`src/rtl/pipelined_adder.sv`:
```
// Pipelined add/subtract: one CHUNK-bit slice per stage with a registered carry
// between stages; the last stage register drives the result and flags.
module pipelined_adder #(
  parameter int WIDTH  = 32,
  parameter int STAGES = 4
) (
  input  logic             clk,
  input  logic             reset,
  input  logic             in_valid,
  output logic             in_ready,
  input  logic [0:WIDTH-1] A,
  input  logic [0:WIDTH-1] B,
  input  logic             cin,
  input  logic             sub,
  output logic             out_valid,
  input  logic             out_ready,
  output logic [0:WIDTH-1] Sum,
  output logic             cout,
  output logic             overflow,
  output logic             zero
);

  localparam int CHUNK = WIDTH / STAGES;
  localparam int LAST  = STAGES - 1;

  // Handshake: a transfer happens on a side when its valid and ready are both
  // high at the rising edge. The whole pipe freezes only when a finished result
  // is waiting (stall), so in_ready is simply the inverse of stall.
  logic stall;

  // Operands are kept MSB-left internally; A[0] lands in a_in[WIDTH-1].
  logic [WIDTH-1:0] a_in, b_in;
  assign a_in = A;
  assign b_in = sub ? ~B : B;

  logic [WIDTH-1:0] st_a [STAGES];
  logic [WIDTH-1:0] st_b [STAGES];
  logic [WIDTH-1:0] st_s [STAGES];
  logic             st_c [STAGES];
  logic             st_v [STAGES];
  logic             ovf_q, zero_q;

  logic [WIDTH-1:0] src_a [STAGES];
  logic [WIDTH-1:0] src_b [STAGES];
  logic [WIDTH-1:0] src_s [STAGES];
  logic             src_c [STAGES];
  logic             src_v [STAGES];

  logic [WIDTH-1:0] nx_s [STAGES];
  logic             nx_c [STAGES];
  logic [CHUNK:0]   part;
  logic             ovf_d, zero_d, carry_into_msb;

  always_comb begin
    src_a[0] = a_in;
    src_b[0] = b_in;
    src_s[0] = '0;
    src_c[0] = sub | cin;
    src_v[0] = in_valid;
    for (int k = 1; k < STAGES; k++) begin
      src_a[k] = st_a[k-1];
      src_b[k] = st_b[k-1];
      src_s[k] = st_s[k-1];
      src_c[k] = st_c[k-1];
      src_v[k] = st_v[k-1];
    end
  end

  // Stage k fills slice k of the running sum; bit CHUNK of the slice add is the carry.
  always_comb begin
    part = '0;
    for (int k = 0; k < STAGES; k++) begin
      part = {1'b0, src_a[k][k*CHUNK +: CHUNK]}
           + {1'b0, src_b[k][k*CHUNK +: CHUNK]}
           + (CHUNK+1)'(src_c[k]);
      nx_s[k] = src_s[k];
      nx_s[k][k*CHUNK +: CHUNK] = part[CHUNK-1:0];
      nx_c[k] = part[CHUNK];
    end
  end

  // The MSB sum bit is a^b^carry_in, so the carry into the MSB falls out of it.
  always_comb begin
    carry_into_msb = src_a[LAST][WIDTH-1] ^ src_b[LAST][WIDTH-1] ^ nx_s[LAST][WIDTH-1];
    ovf_d          = carry_into_msb ^ nx_c[LAST];
    zero_d         = (nx_s[LAST] == '0);
  end

  assign stall    = st_v[LAST] & ~out_ready;
  assign in_ready = ~stall;

  always_ff @(posedge clk) begin
    if (reset) begin
      for (int k = 0; k < STAGES; k++) begin
        st_v[k] <= 1'b0;
        st_c[k] <= 1'b0;
        st_a[k] <= '0;
        st_b[k] <= '0;
        st_s[k] <= '0;
      end
      ovf_q  <= 1'b0;
      zero_q <= 1'b0;
    end else if (!stall) begin
      for (int k = 0; k < STAGES; k++) begin
        st_v[k] <= src_v[k];
        st_c[k] <= nx_c[k];
        st_a[k] <= src_a[k];
        st_b[k] <= src_b[k];
        st_s[k] <= nx_s[k];
      end
      ovf_q  <= ovf_d;
      zero_q <= zero_d;
    end
  end

  assign out_valid = st_v[LAST];
  assign Sum       = st_s[LAST];
  assign cout      = st_c[LAST];
  assign overflow  = ovf_q;
  assign zero      = zero_q;

endmodule

```
`config.mk`:
```
export PLATFORM = asap7
export DESIGN_NAME = pipelined_adder
export DESIGN_NICKNAME = d
export VERILOG_FILES = /design/src/rtl/pipelined_adder.sv
export SDC_FILE = /design/constraint.sdc
export NUM_CORES = 1
export LEC_CHECK = 0
export BUFFER_PORTS_ARGS = -buffer_cell BUFx4_ASAP7_75t_R
export CAP_MARGIN = 10
export CORE_AREA = 1.5 1.5 22.4 22.6
export CORNER = TC
export DETAILED_ROUTE_END_ITERATION = 6
export DIE_AREA = 0 0 23.9 24.1
export GPL_TIMING_DRIVEN = 0
export SKIP_CTS_REPAIR_TIMING = 1
export SYNTH_ARGS = -nofsm -noshare
export SYNTH_HDL_FRONTEND = slang
export SYNTH_SLANG_ARGS = --single-unit
```
`constraint.sdc`:
```
# times in ps, capacitances in fF
create_clock -name clk -period 630 [get_ports clk]
set_input_delay 63 -clock clk [delete_from_list [all_inputs] [get_ports clk]]
set_output_delay 63 -clock clk [all_outputs]
set_load 1 [all_outputs]
```
`asap7_excerpts/config.mk`:
```
# Excerpt of asap7/config.mk
# A value set with ?= is a default, which the design's own settings replace.
export DONT_USE_CELLS          = *x1p*_ASAP7* *xp*_ASAP7*
export DONT_USE_CELLS          += SDF* ICG*
export IO_PLACER_H             ?= M4
export IO_PLACER_V             ?= M5
export MIN_ROUTING_LAYER       ?= M2
export MIN_CLK_ROUTING_LAYER   ?= M4
export MAX_ROUTING_LAYER       ?= M7
```
`asap7_excerpts/tech.lef`:
```
# Excerpt of asap7/lef/asap7_tech_1x_201209.lef
LAYER M2
  TYPE ROUTING ;
  DIRECTION HORIZONTAL ;
  WIDTH 0.018 ;
  PITCH 0.045 0.036 ;
END M2
LAYER M3
  TYPE ROUTING ;
  DIRECTION VERTICAL ;
  PITCH 0.036 ;
  WIDTH 0.018 ;
END M3
LAYER M4
  TYPE ROUTING ;
  DIRECTION HORIZONTAL ;
  PITCH 0.048 ;
  WIDTH 0.024 ;
END M4
LAYER M5
  TYPE ROUTING ;
  DIRECTION VERTICAL ;
  PITCH 0.048 ;
  WIDTH 0.024 ;
END M5
LAYER M6
  TYPE ROUTING ;
  DIRECTION HORIZONTAL ;
  PITCH 0.064 ;
  WIDTH 0.032 ;
END M6
LAYER M7
  TYPE ROUTING ;
  DIRECTION VERTICAL ;
  PITCH 0.064 ;
  WIDTH 0.032 ;
  TYPE ROUTING ;
  DIRECTION VERTICAL ;
END M7
# Excerpt of asap7/lef/asap7sc7p5t_28_R_1x_220121a.lef
SITE asap7sc7p5t
  CLASS CORE ;
  SIZE 0.054 BY 0.270 ;
END asap7sc7p5t
```
`asap7_excerpts/setRC.tcl`:
```
# Excerpt of asap7/setRC.tcl
# Resistance in kohm and capacitance in fF, per um of wire. Final timing uses extracted values instead.
set_layer_rc -layer M2 -resistance 4.62311E-02 -capacitance 1.84542E-01
set_layer_rc -layer M3 -resistance 3.63251E-02 -capacitance 1.53955E-01
set_layer_rc -layer M4 -resistance 2.03083E-02 -capacitance 1.89434E-01
set_layer_rc -layer M5 -resistance 1.93005E-02 -capacitance 1.71593E-01
set_layer_rc -layer M6 -resistance 1.18619E-02 -capacitance 1.76146E-01
set_layer_rc -layer M7 -resistance 1.25311E-02 -capacitance 1.47030E-01
set_wire_rc -signal -resistance 3.23151E-02 -capacitance 1.73323E-01
set_wire_rc -clock -resistance 5.13971E-02 -capacitance 1.44549E-01
```
`asap7_excerpts/cells.lib`:
```
/* Parts of the Liberty data used for synthesis and timing (excerpt, values as in the source).
   Cells: for some kinds of gate, the type with the most instances after synthesis of the first run.
   Some cells of the worst setup path after layout of the first run are included. Delay tables are
   given for some arcs of that path. Where several tables fit an arc's edges, the slowest sets its
   delay; tables that set no delay on this path are left out. All files have the units and
   conditions of the first. Other cells, attributes and tables are omitted. */
/* asap7/lib/NLDM/asap7sc7p5t_AO_RVT_TT_nldm_211120.lib.gz */
library (asap7sc7p5t_AO_RVT_TT_nldm_211120) {
  delay_model : table_lookup;
  capacitive_load_unit (1,ff);
  leakage_power_unit : "1pW";
  time_unit : "1ps";
  voltage_unit : "1V";
  input_threshold_pct_fall : 50;
  input_threshold_pct_rise : 50;
  nom_temperature : 25;
  nom_voltage : 0.7;
  output_threshold_pct_fall : 50;
  output_threshold_pct_rise : 50;
  slew_lower_threshold_pct_fall : 10;
  slew_lower_threshold_pct_rise : 10;
  slew_upper_threshold_pct_fall : 90;
  slew_upper_threshold_pct_rise : 90;
  operating_conditions (PVT_0P7V_25C) {
    process : 1;
    temperature : 25;
    voltage : 0.7;
  }
  lu_table_template (delay_template_7x7_x1) {
    variable_1 : input_net_transition;
    variable_2 : total_output_net_capacitance;
  }
  cell (AO21x1_ASAP7_75t_R) {
    area : 0.08748;
    pin (Y) {
      direction : output;
      function : "(A1 * A2) + (B)";
      timing () {
        related_pin : "A1";
        timing_sense : positive_unate;
        timing_type : combinational;
        cell_fall (delay_template_7x7_x1) {
          index_1 ("5, 10, 20, 40, 80, 160, 320");
          index_2 ("0.72, 1.44, 2.88, 5.76, 11.52, 23.04, 46.08");
          values ( \
            "19.7031, 22.7409, 27.9998, 37.6705, 56.4655, 93.8288, 168.438", \
            "21.1685, 24.2102, 29.479, 39.152, 57.9507, 95.3155, 169.927", \
            "24.4273, 27.4572, 32.7291, 42.4191, 61.2048, 98.5724, 173.187", \
            "29.9196, 33.0527, 38.3962, 48.1216, 66.9248, 104.294, 178.916", \
            "37.4254, 40.6912, 46.1233, 55.9614, 74.99, 112.415, 187.007", \
            "47.9508, 51.4268, 57.055, 66.9553, 86.0345, 123.617, 198.318", \
            "62.997, 66.9094, 72.9047, 83.1086, 101.932, 139.464, 214.216" \
          );
        }
      }
    }
    pin (A1) {
      direction : input;
      capacitance : 0.556025;
      rise_capacitance : 0.556025;
      fall_capacitance : 0.547479;
    }
    pin (A2) {
      direction : input;
      capacitance : 0.57002;
      rise_capacitance : 0.57002;
      fall_capacitance : 0.56961;
    }
    pin (B) {
      direction : input;
      capacitance : 0.570737;
      rise_capacitance : 0.56451;
      fall_capacitance : 0.570737;
    }
  }
}
/* asap7/lib/NLDM/asap7sc7p5t_INVBUF_RVT_TT_nldm_220122.lib.gz */
library (asap7sc7p5t_INVBUF_RVT_TT_nldm_211120) {
  cell (INVx1_ASAP7_75t_R) {
    area : 0.04374;
    leakage_power () {
      value : 51.1588;
    }
    pin (Y) {
      direction : output;
      function : "!A";
    }
    pin (A) {
      direction : input;
      capacitance : 0.619928;
      rise_capacitance : 0.619928;
      fall_capacitance : 0.619647;
    }
  }
}
/* asap7/lib/NLDM/asap7sc7p5t_OA_RVT_TT_nldm_211120.lib.gz */
library (asap7sc7p5t_OA_RVT_TT_nldm_211120) {
  lu_table_template (delay_template_7x7_x1) {
    variable_1 : input_net_transition;
    variable_2 : total_output_net_capacitance;
  }
  cell (OA211x2_ASAP7_75t_R) {
    area : 0.11664;
    leakage_power () {
      value : 158.446;
    }
    pin (Y) {
      direction : output;
      function : "(A1 * B * C) + (A2 * B * C)";
    }
    pin (A1) {
      direction : input;
      capacitance : 0.488092;
      rise_capacitance : 0.483123;
      fall_capacitance : 0.488092;
    }
    pin (A2) {
      direction : input;
      capacitance : 0.516908;
      rise_capacitance : 0.516651;
      fall_capacitance : 0.516908;
    }
    pin (B) {
      direction : input;
      capacitance : 0.393812;
      rise_capacitance : 0.393812;
      fall_capacitance : 0.387549;
    }
    pin (C) {
      direction : input;
      capacitance : 0.404454;
      rise_capacitance : 0.404454;
      fall_capacitance : 0.395856;
    }
  }
  cell (OAI22x1_ASAP7_75t_R) {
    area : 0.1458;
    pin (Y) {
      direction : output;
      function : "(!A1 * !A2) + (!B1 * !B2)";
      timing () {
        related_pin : "B2";
        timing_sense : negative_unate;
        timing_type : combinational;
        when : "(A1 * A2 * !B1)";
        cell_rise (delay_template_7x7_x1) {
          index_1 ("5, 10, 20, 40, 80, 160, 320");
          index_2 ("0.72, 1.44, 2.88, 5.76, 11.52, 23.04, 46.08");
          values ( \
            "12.1484, 15.0023, 20.6433, 31.8519, 54.1953, 98.7925, 187.894", \
            "13.6319, 16.5151, 22.1972, 33.4078, 55.7746, 100.351, 189.428", \
            "16.9102, 19.8147, 25.4412, 36.6555, 59.0206, 103.505, 192.611", \
            "22.0089, 25.7344, 32.175, 43.4451, 65.5019, 110.032, 199.117", \
            "29.055, 33.9236, 42.5029, 56.3287, 79.2469, 123.9, 212.346", \
            "38.4875, 45.1957, 56.4028, 75.0637, 104.285, 151.54, 240.609", \
            "52.2961, 60.7726, 75.5217, 100.515, 139.479, 201.194, 296.03" \
          );
        }
      }
    }
    pin (A1) {
      direction : input;
      capacitance : 1.07027;
      rise_capacitance : 1.05422;
      fall_capacitance : 1.07027;
    }
    pin (A2) {
      direction : input;
      capacitance : 1.2082;
      rise_capacitance : 1.2082;
      fall_capacitance : 1.20629;
    }
    pin (B1) {
      direction : input;
      capacitance : 0.978748;
      rise_capacitance : 0.977069;
      fall_capacitance : 0.978748;
    }
    pin (B2) {
      direction : input;
      capacitance : 1.12179;
      rise_capacitance : 1.12179;
      fall_capacitance : 1.1063;
    }
  }
}
/* asap7/lib/NLDM/asap7sc7p5t_SEQ_RVT_TT_nldm_220123.lib */
library (asap7sc7p5t_SEQ_RVT_TT_nldm_220123) {
  cell (DFFHQNx1_ASAP7_75t_R) {
    area : 0.2916;
    leakage_power () {
      value : 229.737;
    }
    pin (QN) {
      direction : output;
      function : "IQN";
    }
    pin (CLK) {
      direction : input;
      capacitance : 0.474736;
      rise_capacitance : 0.474467;
      fall_capacitance : 0.474736;
    }
    pin (D) {
      direction : input;
      capacitance : 0.558822;
      rise_capacitance : 0.558822;
      fall_capacitance : 0.555706;
    }
    ff (IQN,IQNN) {
      clocked_on : "CLK";
      next_state : "!D";
    }
  }
}
/* asap7/lib/NLDM/asap7sc7p5t_SIMPLE_RVT_TT_nldm_211120.lib.gz */
library (asap7sc7p5t_SIMPLE_RVT_TT_nldm_211120) {
  cell (NAND2x1_ASAP7_75t_R) {
    area : 0.08748;
    leakage_power () {
      value : 91.2355;
    }
    pin (Y) {
      direction : output;
      function : "(!A) + (!B)";
    }
    pin (A) {
      direction : input;
      capacitance : 0.990183;
      rise_capacitance : 0.990183;
      fall_capacitance : 0.953971;
    }
    pin (B) {
      direction : input;
      capacitance : 0.990331;
      rise_capacitance : 0.988843;
      fall_capacitance : 0.990331;
    }
  }
}
```
Use of the excerpt's cells after synthesis of the first run
{"cell_type": "DFFHQNx1", "count": 186, "area_um2": 54.238}
{"cell_type": "OA211x2", "count": 174, "area_um2": 20.295}
{"cell_type": "NAND2x1", "count": 155, "area_um2": 13.559}
{"cell_type": "INVx1", "count": 121, "area_um2": 5.293}
{"cell_type": "AO21x1", "count": 12, "area_um2": 1.050}
{"cell_type": "OAI22x1", "count": 11, "area_um2": 1.604}
{"cell_type": "other types (29)", "count": 271, "area_um2": 32.513}
{"cell_type": "total", "count": 930, "area_um2": 128.552}

Cell delays on the worst setup path of the routed design of the first run
With extracted wires. A load is pins plus wire; the timer also models wire resistance, so a delay can differ from the table's value at that load.
{"block": "layout_launch", "path_kind": "input-to-reg", "port_arrival_ps": 63.0}
{"cell_type": "BUFx4", "arc": "A to Y", "edges": "rise to rise", "wire_delay_in_ps": 0.1, "input_transition_ps": 0.2, "fanout": 6, "load_cap_fF": 5.11, "cell_delay_ps": 24.8, "t_out_ps": 87.8}
{"cell_type": "BUFx6f", "arc": "A to Y", "edges": "rise to rise", "wire_delay_in_ps": 0.3, "input_transition_ps": 18.7, "fanout": 10, "load_cap_fF": 9.31, "cell_delay_ps": 23.6, "t_out_ps": 111.8}
{"cell_type": "BUFx2", "arc": "A to Y", "edges": "rise to rise", "wire_delay_in_ps": 1.3, "input_transition_ps": 19.6, "fanout": 10, "load_cap_fF": 11.06, "cell_delay_ps": 39.8, "t_out_ps": 152.8}
{"cell_type": "BUFx2", "arc": "A to Y", "edges": "rise to rise", "wire_delay_in_ps": 1.2, "input_transition_ps": 56.6, "fanout": 10, "load_cap_fF": 10.03, "cell_delay_ps": 48.1, "t_out_ps": 202.1}
{"cell_type": "XNOR2x2", "arc": "A to Y", "edges": "rise to fall", "wire_delay_in_ps": 0.7, "input_transition_ps": 50.7, "fanout": 1, "load_cap_fF": 2.12, "cell_delay_ps": 46.6, "t_out_ps": 249.4}
{"cell_type": "FAx1", "arc": "B to CON", "edges": "fall to rise", "wire_delay_in_ps": 0.2, "input_transition_ps": 14.9, "fanout": 3, "load_cap_fF": 3.21, "cell_delay_ps": 43.3, "t_out_ps": 292.9}
{"cell_type": "FAx1", "arc": "CI to CON", "edges": "rise to fall", "wire_delay_in_ps": 0.2, "input_transition_ps": 74.6, "fanout": 2, "load_cap_fF": 1.57, "cell_delay_ps": 38.4, "t_out_ps": 331.6}
{"cell_type": "NAND2x1", "arc": "A to Y", "edges": "fall to rise", "wire_delay_in_ps": 0.1, "input_transition_ps": 45.3, "fanout": 2, "load_cap_fF": 1.67, "cell_delay_ps": 27.7, "t_out_ps": 359.4}
{"cell_type": "MAJx2", "arc": "C to Y", "edges": "rise to rise", "wire_delay_in_ps": 0.1, "input_transition_ps": 29.0, "fanout": 3, "load_cap_fF": 3.39, "cell_delay_ps": 33.6, "t_out_ps": 393.1}
{"cell_type": "AOI211x1", "arc": "A2 to Y", "edges": "rise to fall", "wire_delay_in_ps": 0.1, "input_transition_ps": 21.8, "fanout": 1, "load_cap_fF": 0.68, "cell_delay_ps": 19.7, "t_out_ps": 412.9}
{"cell_type": "OR3x1", "arc": "A to Y", "edges": "fall to fall", "wire_delay_in_ps": 0.1, "input_transition_ps": 24.0, "fanout": 3, "load_cap_fF": 2.47, "cell_delay_ps": 38.5, "t_out_ps": 451.5}
{"cell_type": "AO21x1", "arc": "A1 to Y", "edges": "fall to fall", "wire_delay_in_ps": 0.2, "input_transition_ps": 24.3, "fanout": 1, "load_cap_fF": 1.46, "cell_delay_ps": 28.7, "t_out_ps": 480.3}
{"cell_type": "OAI22x1", "arc": "B2 to Y", "edges": "fall to rise", "wire_delay_in_ps": 0.2, "input_transition_ps": 15.1, "fanout": 1, "load_cap_fF": 0.68, "cell_delay_ps": 15.1, "t_out_ps": 495.6}
{"cell_type": "AND2x2", "arc": "B to Y", "edges": "rise to rise", "wire_delay_in_ps": 0.0, "input_transition_ps": 23.6, "fanout": 1, "load_cap_fF": 0.62, "cell_delay_ps": 22.9, "t_out_ps": 518.6}
{"block": "layout_capture", "arrival_time_ps": 518.6, "t_required_ps": 697.1, "setup_slack_ps": 178.5}

==> results.md, run 1 <==
Detailed routing:
- The average detailed-routed wire length per instance is 2.49 microns.
- The remaining antenna violation count is 0.
- The violation count after the first detailed-route iteration is roughly 220.
- The final layout contains routed wiring with a total length of 3030 microns.
- The detailed-routing iteration count for the pre-antenna-repair pass is 4.
- For this run, design rule violations remaining after detail routing come to 0.
- After detailed routing, the number of vias per cell comes to 7.03.
- The routed via count is 8568.

Global route:
- The total global routing overflow is 0.
- Entering global routing, the biggest net connects 17 pins.
- Global routing used 6.28% of the available tracks across all layers.
- The number of global-route vias before repair was 7783.
- The first global-routing pass estimated approximately 4500 microns of wire.

Final layout:
- The synthesis-to-layout area growth is 15.7%.
- Across the whole layout, storage elements account for 54.2 sq um.
- The area taken by multi-input logic gates is approximately 64 sq um.
- The layout has 2038 filler cells.
- The net count reported at finish is 1133.
- The number of antenna diodes in the final layout is 0.
- In the final layout, the share of cells above drive strength 1 is 48.5%.
- The final non-filler cell total is 1219.
- The final cell area excluding filler cells is 149 sq um.

Timing:
- The maximum achievable frequency is 2210 MHz.
- The number of hold violations in the final report is 0.
- Headroom to the max-slew limit came out at 72.3%.
- Across all setup checks in the final design, the least slack found is 179 ps.
- For the final routed database, the setup TNS stands at 0 ps.
- The final cycle utilization of the critical path is 71.7%.
- Setup repair after global routing left no endpoint under its margin.
- The clock tree skew after final layout is 6.41 ps.
- Hold timing on the final database bottoms out at a slack of 14.2 ps.
- The number of slew-limit violations in the final report came to 0.
- The final period demand of the worst path is 451 ps.
- Setup violations remaining at the end of the flow were counted as 0.
- For the pin with the worst max-slew slack, the measured transition is 88.6 ps.

Synth:
- Summing the sequential cell areas from Yosys gives 42.2% of the chip area.
- After synthesis, the cell types taking the most area are DFFHQNx1 42%, OA211x2 16%, NAND2x1 11%, XNOR2x2 6.6%, INVx1 4.1%.
- Yosys instantiated no cell more often than DFFHQNx1.
- Among all flip-flop cells after synthesis, the most frequent one is DFFHQNx1.
- The post-synthesis cell type count is 35.
- When the netlist entered floorplanning its net count stood at about 1000.
- For this run, the number of Yosys warnings is 1.
- The post-synthesis sequential element count is 186.
- The mapped netlist covers 129 sq um.
- After synthesis, the largest area contributor takes up 42.2% of total cell area.
- The average instance in the mapped netlist occupies 0.138 sq um.
- The post-synthesis instance total is 930.
- The largest total area in the synthesized netlist belongs to DFFHQNx1.
- By count the netlist is led by 186 x DFFHQNx1, 174 x OA211x2, 155 x NAND2x1.
- The share of flip-flops with an asynchronous set or reset after synthesis is 0%.

Power:
- The ratio of total power to cell area is 5680 mW/mm^2.
- The share of total power dissipated in the clock network is 33.3%.
- The combinational group share of total power is 18.3%.
- The net switching power of the design is 0.000216 W.
- The switching share of power is 25.6%.
- The static leakage is between 100 and 150 nW.
- The peak ir drop on the vdd network is 1.68 mV.
- Sequential cells account for 48.5% of the total power.
- The internal portion of the total power is roughly 0.00063 W.

Worst setup path:
- The endpoint type of the worst setup path is a flip-flop.
- Data arrives at the worst endpoint at 519 ps.
- Data on the critical path is required at its endpoint by 697 ps.
- For flop-to-flop paths, the worst setup slack is roughly 240 ps.
- The startpoint-to-endpoint class of the critical path is input pin to flip-flop.
- For this design, the slowest cell found on the critical path is BUFx2.
- The delay of the slowest cell on the worst path is 48 ps.
- The critical path goes through BUFx4 -> BUFx6f -> BUFx2 -> BUFx2 -> XNOR2x2 -> FAx1 -> FAx1 -> NAND2x1 -> MAJx2 -> AOI211x1 -> OR3x1 -> AO21x1 -> OAI22x1 -> AND2x2.
- The worst setup path is launched from an input pin.
- Along the worst path, the maximum fanout reaches 10.

Placed design:
- In this run the cell area measured after placement is 144 sq um.
- The placed instance count is 1187.
- Before CTS, the worst setup slack after placement is 86.9 ps.
- The congestion estimate from routability-driven global placement came to 0.562.
- Detailed placement ended at an HPWL of 2370 microns.
- The count of buffers added on input and output ports is 103.

Clock tree:
- The clock input transition at the sequential cells of the worst setup and hold paths is 19 ps.
- The CTS root buffer is BUFx4.
- The number of H-tree levels is 4.
- TritonCTS built the clock tree.
- The clock latency on the worst-skew pair is 87 ps.
- The number of clock buffers inserted by TritonCTS is 17.
- In this run the deepest clock path goes through 2 buffers.
- The number of clock sinks is 186.

Die:
- The die is 24.1 microns tall.
- The initial cell density of the core is between 20 and 30%.
- 107 I/O pins were placed.
- The floorplan step defined a core boundary enclosing 433 sq um.
- The initialized floorplan defines 77 standard-cell rows.
- The die is 23.9 microns wide.
- The area enclosed by the die boundary is 576 sq um.

Hold path:
- The class of the most critical hold timing path is input pin to flip-flop.

Job:
- The number of max-capacitance violations reported is 0.

Run status:
- The run finished with clean final reports.
-- sequential cells by signal, indices dropped and copies added, names as in the netlist --
name      count
overflow      1
st_c          4
st_a         48
st_b         48
st_v          4
zero          1
st_s         80
-- per-stage QoR --
stage	total power (W)	utilization, %
final	0.000844	34.3
after global routing	0.000865	34.3
after CTS	0.000847	34.3
after detailed placement	0.000576	33.1
after global placement	0.000575	33.1
after floorplan	0.000538	-
-- power by group through the flow --
stage	clock [W]	sequential, W	combinational [W]
after floorplan	0	0.000418	0.000120
after global placement	0	0.000421	0.000154
after detailed placement	0	0.000421	0.000155
after CTS	0.000282	0.000410	0.000155
after global routing	0.000292	0.000410	0.000162
final	0.000281	0.000409	0.000154
-- placed cells by master, fill, tap and decap left out, types with 2 or more instances in the layout --
master	synthesis	routed
AND5x1	3	3
OA211x2	174	174
OR3x1	8	8
XNOR2x2	53	53
AND4x1	8	8
OR2x2	22	22
AO221x1	3	3
INVx1	121	121
NAND2x1	155	155
BUFx10	0	18
AOI21x1	9	9
INVx3	0	7
BUFx2	62	65
XOR2x2	19	19
AO22x1	3	3
BUFx4f	2	2
OA21x2	7	7
DFFHQNx1	186	186
AOI211x1	3	3
OAI22x1	11	11
MAJx2	29	29
FAx1	10	10
BUFx4	0	104
NOR2x1	6	6
AND2x2	7	7
OAI21x1	4	4
XNOR2x1	3	3
AO21x1	12	12
-- area by class of cell --
type                       count  share of cell area [%]
inverter                     122                    3.60
clock inverter                 9                   0.490
multi-input combinational    556                    43.0
tap                          154                    3.02
buffer                        66                    3.35
sequential                   186                    36.5
timing repair buffer         104                    7.12
clock buffer                  22                    2.93
-- path summary, 6_finish.rpt --
| path | start | to | depth (start not counted) |
|---|---|---|---|
| min reg2reg | st_c[1] | st_c[1] | 1 |
| max | sub | st_c[0] | 14 |
| max reg2reg | st_c[2] | zero | 11 |
| min | A[21] | st_a[0][10] | 2 |
-- layer usage --
| metal | global-route usage, % | wire, microns | vias up |
|---|---|---|---|
| M2 | 15.6 | 1360 | 4793 |
| M4 | 1.88 | 217 | 66 |
| M6 | 0 | 0 | 0 |
| M7 | 0 | 0 | - |
| M3 | 11.9 | 1380 | 383 |
| M1 | - | - | 3326 |
| M5 | 1.33 | 73 | 0 |
-- kinds of logic after synthesis --
kind of cell               count (synthesis)  share of synthesized area [%]
DFF                                      186                           42.2
adders and majority gates                 39                           4.55
xor gates and xnor gates                  76                           9.53
buffers and inverters                    188                           8.04
and+or+nand+nor                          210                           14.4
AOI/OAI and AO/OA                        231                           21.2
-- critical path: cells and delay by family --
family | cells | cell delay, ps
XOR/XNOR | 1 | 47
buffers and inverters | 4 | 136
AND/OR/NAND/NOR | 3 | 89
adder cells (fa/ha/maj) | 3 | 115
AO/OA/AOI/OAI | 3 | 64
No activity file was read; power rests on OpenSTA's default activity.
==> inputs of run 2 (changes only) <==
clock period = 420 ps   (was 630 ps; I/O delays follow)
==> run 2 against run 1 <==
Die area stayed put. Worst setup slack lost 150 ps. Largest cell class unchanged. Largest power group unchanged. Count of clock-buffer cells in the layout rose by 1. Global-route usage about the same. Cell count is 0.98% higher. Clock skew decreased by 0.21 ps. First-iteration DRC count shrank 4.1%.
==> results.md, run 2 (synthesis results as in run 1) <==
Worst setup path:
- Traced cell by cell, the critical path runs through BUFx4 -> BUFx6f -> BUFx4f -> BUFx6f -> XNOR2x2 -> FAx1 -> FAx1 -> NAND2x1 -> MAJx2 -> AOI211x1 -> OR3x1 -> AO21x1 -> OAI22x1 -> AND2x2.
- The library cell contributing the largest single delay on the critical path is FAx1.
- The startpoint-to-endpoint class of the critical path is input pin to flip-flop.
- The maximum fanout encountered on the critical timing path is 10.
- The most critical setup path has its startpoint at sub.
- The total buffers and inverters traversed by the critical path is 4.
- In this run the critical register-to-register path is launched from st_c[2].
- Among cell families on the critical path, the largest total delay comes from adder cells.
- The delay of the slowest cell on the worst path is approximately 45 ps.
- The data required time at the worst endpoint is 488 ps.
- The kind of launch point of the worst setup path is an input pin.
- The endpoint type of the worst setup path is a flip-flop.
- The arrival time of data at the critical path endpoint is 461 ps.

Timing:
- The final cycle utilization of the critical path is around 94%.
- The final period demand of the worst path is 393 ps.
- The transition time at the pin with the least slew margin is 87.2 ps.
- Setup violations remaining at the end of the flow were counted as 0.
- Setup repair after global routing left no endpoint under its margin.
- Static timing analysis puts the maximum clock frequency at 2540 MHz.
- The smallest hold slack is 3.74 ps.
- For the final database, setup skew stands at 6.20 ps.
- The number of slew-limit violations in the final report is 0.
- The number of hold violations in the final report is 0.
- Measured against its own limit, the worst slew margin works out to about 73%.

Detailed routing:
- The routed via count divided by cell count is 7.04.
- After detailed routing, the wire length on M2 is 1330 microns.
- Wires add up to 3050 microns.
- For this block, the via count after detailed routing is about 8700.
- The detailed-routing iteration count for the pre-antenna-repair pass is 4.
- Detailed routing placed a total of 1390 microns of wire on M3.
- The average detailed-routed wire length per instance is 2.48 microns.
- The violation count after the first detailed-route iteration is 208.
- The remaining antenna violation count is 0.
- The routed design uses 246 microns of M4 wire.
- In this run the top signal layer used is M5.
- In the routed design, unresolved DRC markers number 0.

Final layout:
- The number of filler cells placed in the layout is 2002.
- The register with the most flip-flops in the layout has 80 of them.
- Leaving out fill and tap cells, the most frequent cells in the layout are 186 x DFFHQNx1, 174 x OA211x2, 155 x NAND2x1.
- The fraction of final layout cells sized beyond drive strength 1 is 49.1%.
- Cells fill 34.6% of the core in the end.
- In the final design database the tool counted 1145 nets.
- The repair_antennas step left the layout with diodes totalling 0.
- The largest registers in the layout are st_s x80, st_a x48, st_b x48.
- From synthesis to final layout, the design area changed by 16.6%.
- The most common cell after layout, fill and taps aside is DFFHQNx1.
- Counting flops per register, the top entry is st_s.

Placed design:
- The count of input and output buffers is 103.
- Detailed placement ended at an HPWL of 2370 microns.
- Routability-driven placement finished with a final weighted congestion of 0.565.

Global route:
- The pin count of the biggest net entering global routing is 17.
- The global-route wire length before repair is 4470 microns.
- The total global routing overflow is 0.
- Across every metal layer, demand over resource in global routing totals 6.31%.
- The number of global-route vias before repair is 7712.

Hold path:
- The worst hold path belongs to the class input pin to flip-flop.
- In this run the most critical hold path is launched from reset.

Clock tree:
- The number of clock buffers added by TritonCTS is 17.
- The number of H-tree levels is 4.
- Counting along the longest clock path gives a buffer depth of 2.
- The clock tree from TritonCTS is done.
- After clock tree synthesis, the clock-pin slew on the worst setup and hold paths is 19 ps.
- The clock latency on the worst-skew pair is 86 ps.
- The CTS root buffer is BUFx4.
- The number of clock sinks is between 150 and 200.

Die:
- The total area inside the core boundary comes to between 400 and 500 sq um.
- The initial cell density of the core is 29.7%.
- The number of rows in the core area is 77.
- For this design the top-level I/O count stands at 107.
- The floorplan step defined a die boundary enclosing 576 sq um.
- The die extent in x is 23.9 microns.
- The floorplan step set the die height to 24.1 microns.

Run status:
- The run finished with clean final reports.

Power:
- The static leakage is between 100 and 150 nW.
- Power spread over the standard cell area amounts to 8550 mW/mm^2.
- The peak ir drop on the vdd network is 3.36 mV.

Job:
- The number of max-capacitance violations reported is 0.
run 2: worst paths after layout:
path                       to  slack (ps)  cells after the start
setup reg to reg         zero          31                     11
hold reg to reg   st_s[3][29]          52                      1
setup / recovery      st_c[0]          27                     14
hold / removal    st_s[3][31]           4                      4
run 2: area by class of cell:
type                       count  area (sq um)  share of cell area (%)
sequential                   186          54.2                    36.2
clock buffer                  23          4.67                    3.11
buffer                        66          5.10                    3.40
clock inverter                 8         0.656                   0.438
timing repair buffer         116          11.5                    7.64
inverter                     122          5.35                    3.57
tap                          154          4.49                    2.99
multi-input combinational    556          64.0                    42.7
run 2: worst min-delay path: stages:
cell and delay [ps]:
BUFx2 14, BUFx4f 21, OR3x1 19, OAI21x1 7
run 2: per-stage QoR:
stage	total power [W]	std cells	TNS, ps	area [sq um]	setup WS (ps)
2_1_floorplan	0.000807	930	0	129	3.85
3_3_place_gp	0.000863	1187	-132	144	-56.1
3_5_place_dp	0.000865	1187	-144	144	-59.6
4_1_cts	0.00128	1218	0	149	27.8
5_1_grt	0.00131	1231	0	150	15.8
6_report	0.00128	1231	0	150	27.0
run 2: routing by layer:
metal	vias up	global-route usage, %
M5	0	1.46
M2	4780	15.5
M1	3353	-
M6	0	0
M3	459	11.9
M4	75	2.01
M7	-	0
run 2: power by group:
group          internal (W)  switching (W)  leakage, nW
Combinational      0.000138      0.0000956         87.7
Clock              0.000238       0.000196         7.68
Sequential         0.000582      0.0000322         41.8
==> inputs of run 3 (changes only) <==
HOLD_SLACK_MARGIN = 5.0   (was default)
==> run 3 against run 2 <==
Register-to-register slack hardly changed. Sequential cell count stayed put. Critical path depth stayed put. Global-route usage stayed put. Final area is 0.15% higher. Die area stayed put. Count of clock-buffer cells in the layout stayed put. Clock skew is 0.40 ps lower.
==> results.md, run 3 (synthesis results as in run 1) <==
Run status:
- The run finished with clean final reports.

Placed design:
- After detailed placement, the design holds a cell count of 1187.
- Summed over all nets, the half-perimeter wirelength after detailed placement is ~2400 microns.
- The count of input and output buffers is 103.
- The congestion estimate from routability-driven global placement came to 0.565.

Power:
- The internal portion of the total power is between 0.0009 and 0.001 W.
- The analysis attributes to cell leakage a power of between 100 and 150 nW.
- VDD sags by at most 3.36 mV.
- The ratio of total power to cell area is between 8000 and 9000 mW/mm^2.
- Per report_power, the clock group accounts for about 34% of the total.
- In this run, flip-flops and latches consume 47.9% of the power.
- Combinational logic burns 18.2% of the power.
- In this run switching power makes up 25.3% of total power.
- The net switching power of the design is approximately 0.00032 W.

Final layout:
- The register with the most flip-flops is st_s.
- Leaving out fill and tap cells, the most frequent cells in the layout are 186 x DFFHQNx1, 174 x OA211x2, 155 x NAND2x1.
- Fill cells in the final layout number 2000.
- In the final layout, flip-flops and latches occupy 54.2 sq um.
- The number of antenna diodes in the final layout is 0.
- The net count of the finished layout is 1148.
- The fraction of final layout cells sized beyond drive strength 1 is 49.3%.
- The largest registers in the layout are st_s x80, st_a x48, st_b x48.
- The area growth from synthesis to layout is 16.8%.
- The register with the most flip-flops in the layout has 80 of them.
- The most common cell after layout, fill and taps aside is DFFHQNx1.
- The area taken by multi-input logic gates is 64.0 sq um.
- The count of cells in the finished layout, fillers not included, comes to 1234.

Global route:
- The total overflow left after global routing is 0.
- The pin count of the biggest net entering global routing is 17.
- The number of global-route vias before repair is roughly 7700.
- In the global route stage, overall resource usage came out at 6.31%.
- The first global-routing pass estimated 4470 microns of wire.

Timing:
- The transition time at the pin with the least slew margin is 87.7 ps.
- Setup repair after global routing left no endpoint under its margin.
- Setup total negative slack on the finished layout was measured at 0 ps.
- The final period demand of the worst path is slightly below 400 ps.
- Timing would allow up to approximately 2500 MHz.
- Headroom to the max-slew limit came out at between 70% and 80%.
- The number of hold violations in the final report came to 0.
- The clock tree skew after final layout is 5.80 ps.
- The final cycle utilization of the critical path is 93.7%.
- The number of slew-limit violations in the final report is 0.
- Setup violations remaining at the end of the flow were counted as 0.

Worst setup path:
- The startpoint-to-endpoint class of the critical path is input pin to flip-flop.
- Along the worst path, the maximum fanout reaches 10.
- The arrival time of data at the critical path endpoint is about 460 ps.
- The data required time at the worst endpoint is 488 ps.
- The signal on the critical path passes through BUFx4 -> BUFx6f -> BUFx4f -> BUFx6f -> XNOR2x2 -> FAx1 -> FAx1 -> NAND2x1 -> MAJx2 -> AOI211x1 -> OR3x1 -> AO21x1 -> OAI22x1 -> AND2x2.
- The kind of launch point of the worst setup path is an input pin.
- STA classifies the critical path endpoint as a flip-flop.
- Grouping stages by cell kind, the critical path spends the most delay in adder cells.
- The total buffers and inverters traversed by the critical path is 4.
- The delay of the slowest cell on the worst path is roughly 45 ps.
- The library cell contributing the largest single delay on the critical path is FAx1.

Clock tree:
- In this run the deepest clock path goes through 2 buffers.
- The number of clock buffers inserted by TritonCTS is 17.
- The number of H-tree levels is 4.
- CTS saw 186 sinks.
- The clock latency on the worst-skew pair is 86 ps.
- CTS placed an instance of BUFx4 at the clock tree root.
- Clock-pin slew was measured on the worst setup and hold paths at 18 ps.
- TritonCTS built the clock tree.

Detailed routing:
- After detailed routing, the average wire length per cell comes to 2.48 microns.
- The detailed router placed 8662 vias in this run.
- The routed wire length is approximately 3100 microns.
- The routed length on M4 is 237 microns.
- The highest metal layer used by the detailed router is M5.
- In the detailed route, the total length drawn on M3 is 1400 microns.
- The routed via count divided by cell count is approximately 7.
- The post-route M2 wirelength is 1340 microns.
- In this run, the number of DRC markers left after iteration 0 of detailed routing was 210.
- The pre-antenna-repair detailed-routing pass consisted of 4 iterations.
- In this run the remaining antenna-violating nets after routing total 0.
- After detailed routing, the number of remaining DRC violations is 0.

Job:
- The number of max-capacitance violations reported is 0.

Die:
- The die span in y is 24.1 microns.
- The standard cell core area is 433 sq um.
- The initial utilization of the core area, before any placement, comes to between 20% and 30%.
- In this run the count of I/O pins placed on the die edge is 107.
- The area enclosed by the die boundary is between 500 and 600 sq um.
- After floorplanning, the core was divided into 77 placement rows.
- In this run the horizontal extent of the chip is between 20 and 25 microns.

Hold path:
- The path class of the tightest hold or removal check is input pin to flip-flop.
run 3: cell types whose count changed in the layout (fill, tap and decap cells not counted), sizes merged:
cell  before  now
BUF      205  208
run 3: worst paths after layout:
| check | start | endpoint | slack (ps) | depth (start not counted) |
|---|---|---|---|---|
| max | sub | st_c[0] | 27 | 14 |
| min reg2reg | st_s[3][29] | st_s[3][29] | 52 | 1 |
| min | A[22] | st_a[0][9] | 10 | 3 |
| max reg2reg | st_c[2] | zero | 30 | 11 |
run 3: worst min-delay path: cells and delay by family:
kind | cells | cell delay, ps
AOI/OAI and AO/OA | 1 | 30
buffers and inverters | 2 | 38
run 3: area by class of cell:
cell class              instances  share of cell area [%]
multi-input cells             556                    42.6
flip-flops and latches        186                    36.1
repair buffers                119                    7.78
inverters                     122                    3.56
plain buffers                  66                    3.40
clock buffers                  23                    3.11
well taps                     154                    2.99
clock inverters                 8                   0.437
run 3: power by group through the flow:
stage	Sequential, W	Clock [W]	Combinational [W]
floorplan	0.000627	0	0.000180
global placement	0.000632	0	0.000231
detailed placement	0.000632	0	0.000232
CTS	0.000615	0.000436	0.000233
global route	0.000616	0.000452	0.000246
finish	0.000614	0.000434	0.000234
run 3: metrics by stage:
step	hold WS [ps]	total power, W	setup WS (ps)	instance area (sq um)	utilization (%)
finish	10.3	0.00128	26.5	150	34.7
global placement	52.3	0.000863	-56.1	144	33.2
global route	4.87	0.00131	15.8	150	34.7
detailed placement	52.4	0.000865	-59.6	144	33.2
CTS	-22.3	0.00128	27.8	149	34.4
floorplan	50.5	0.000807	3.85	129	-
run 3: layer usage:
layer / GRT usage, % / up-vias
M6: 0 / 0
M1: - / 3358
M7: 0 / -
M2: 15.5 / 4786
M4: 2.01 / 67
M5: 1.46 / 0
M3: 11.9 / 451
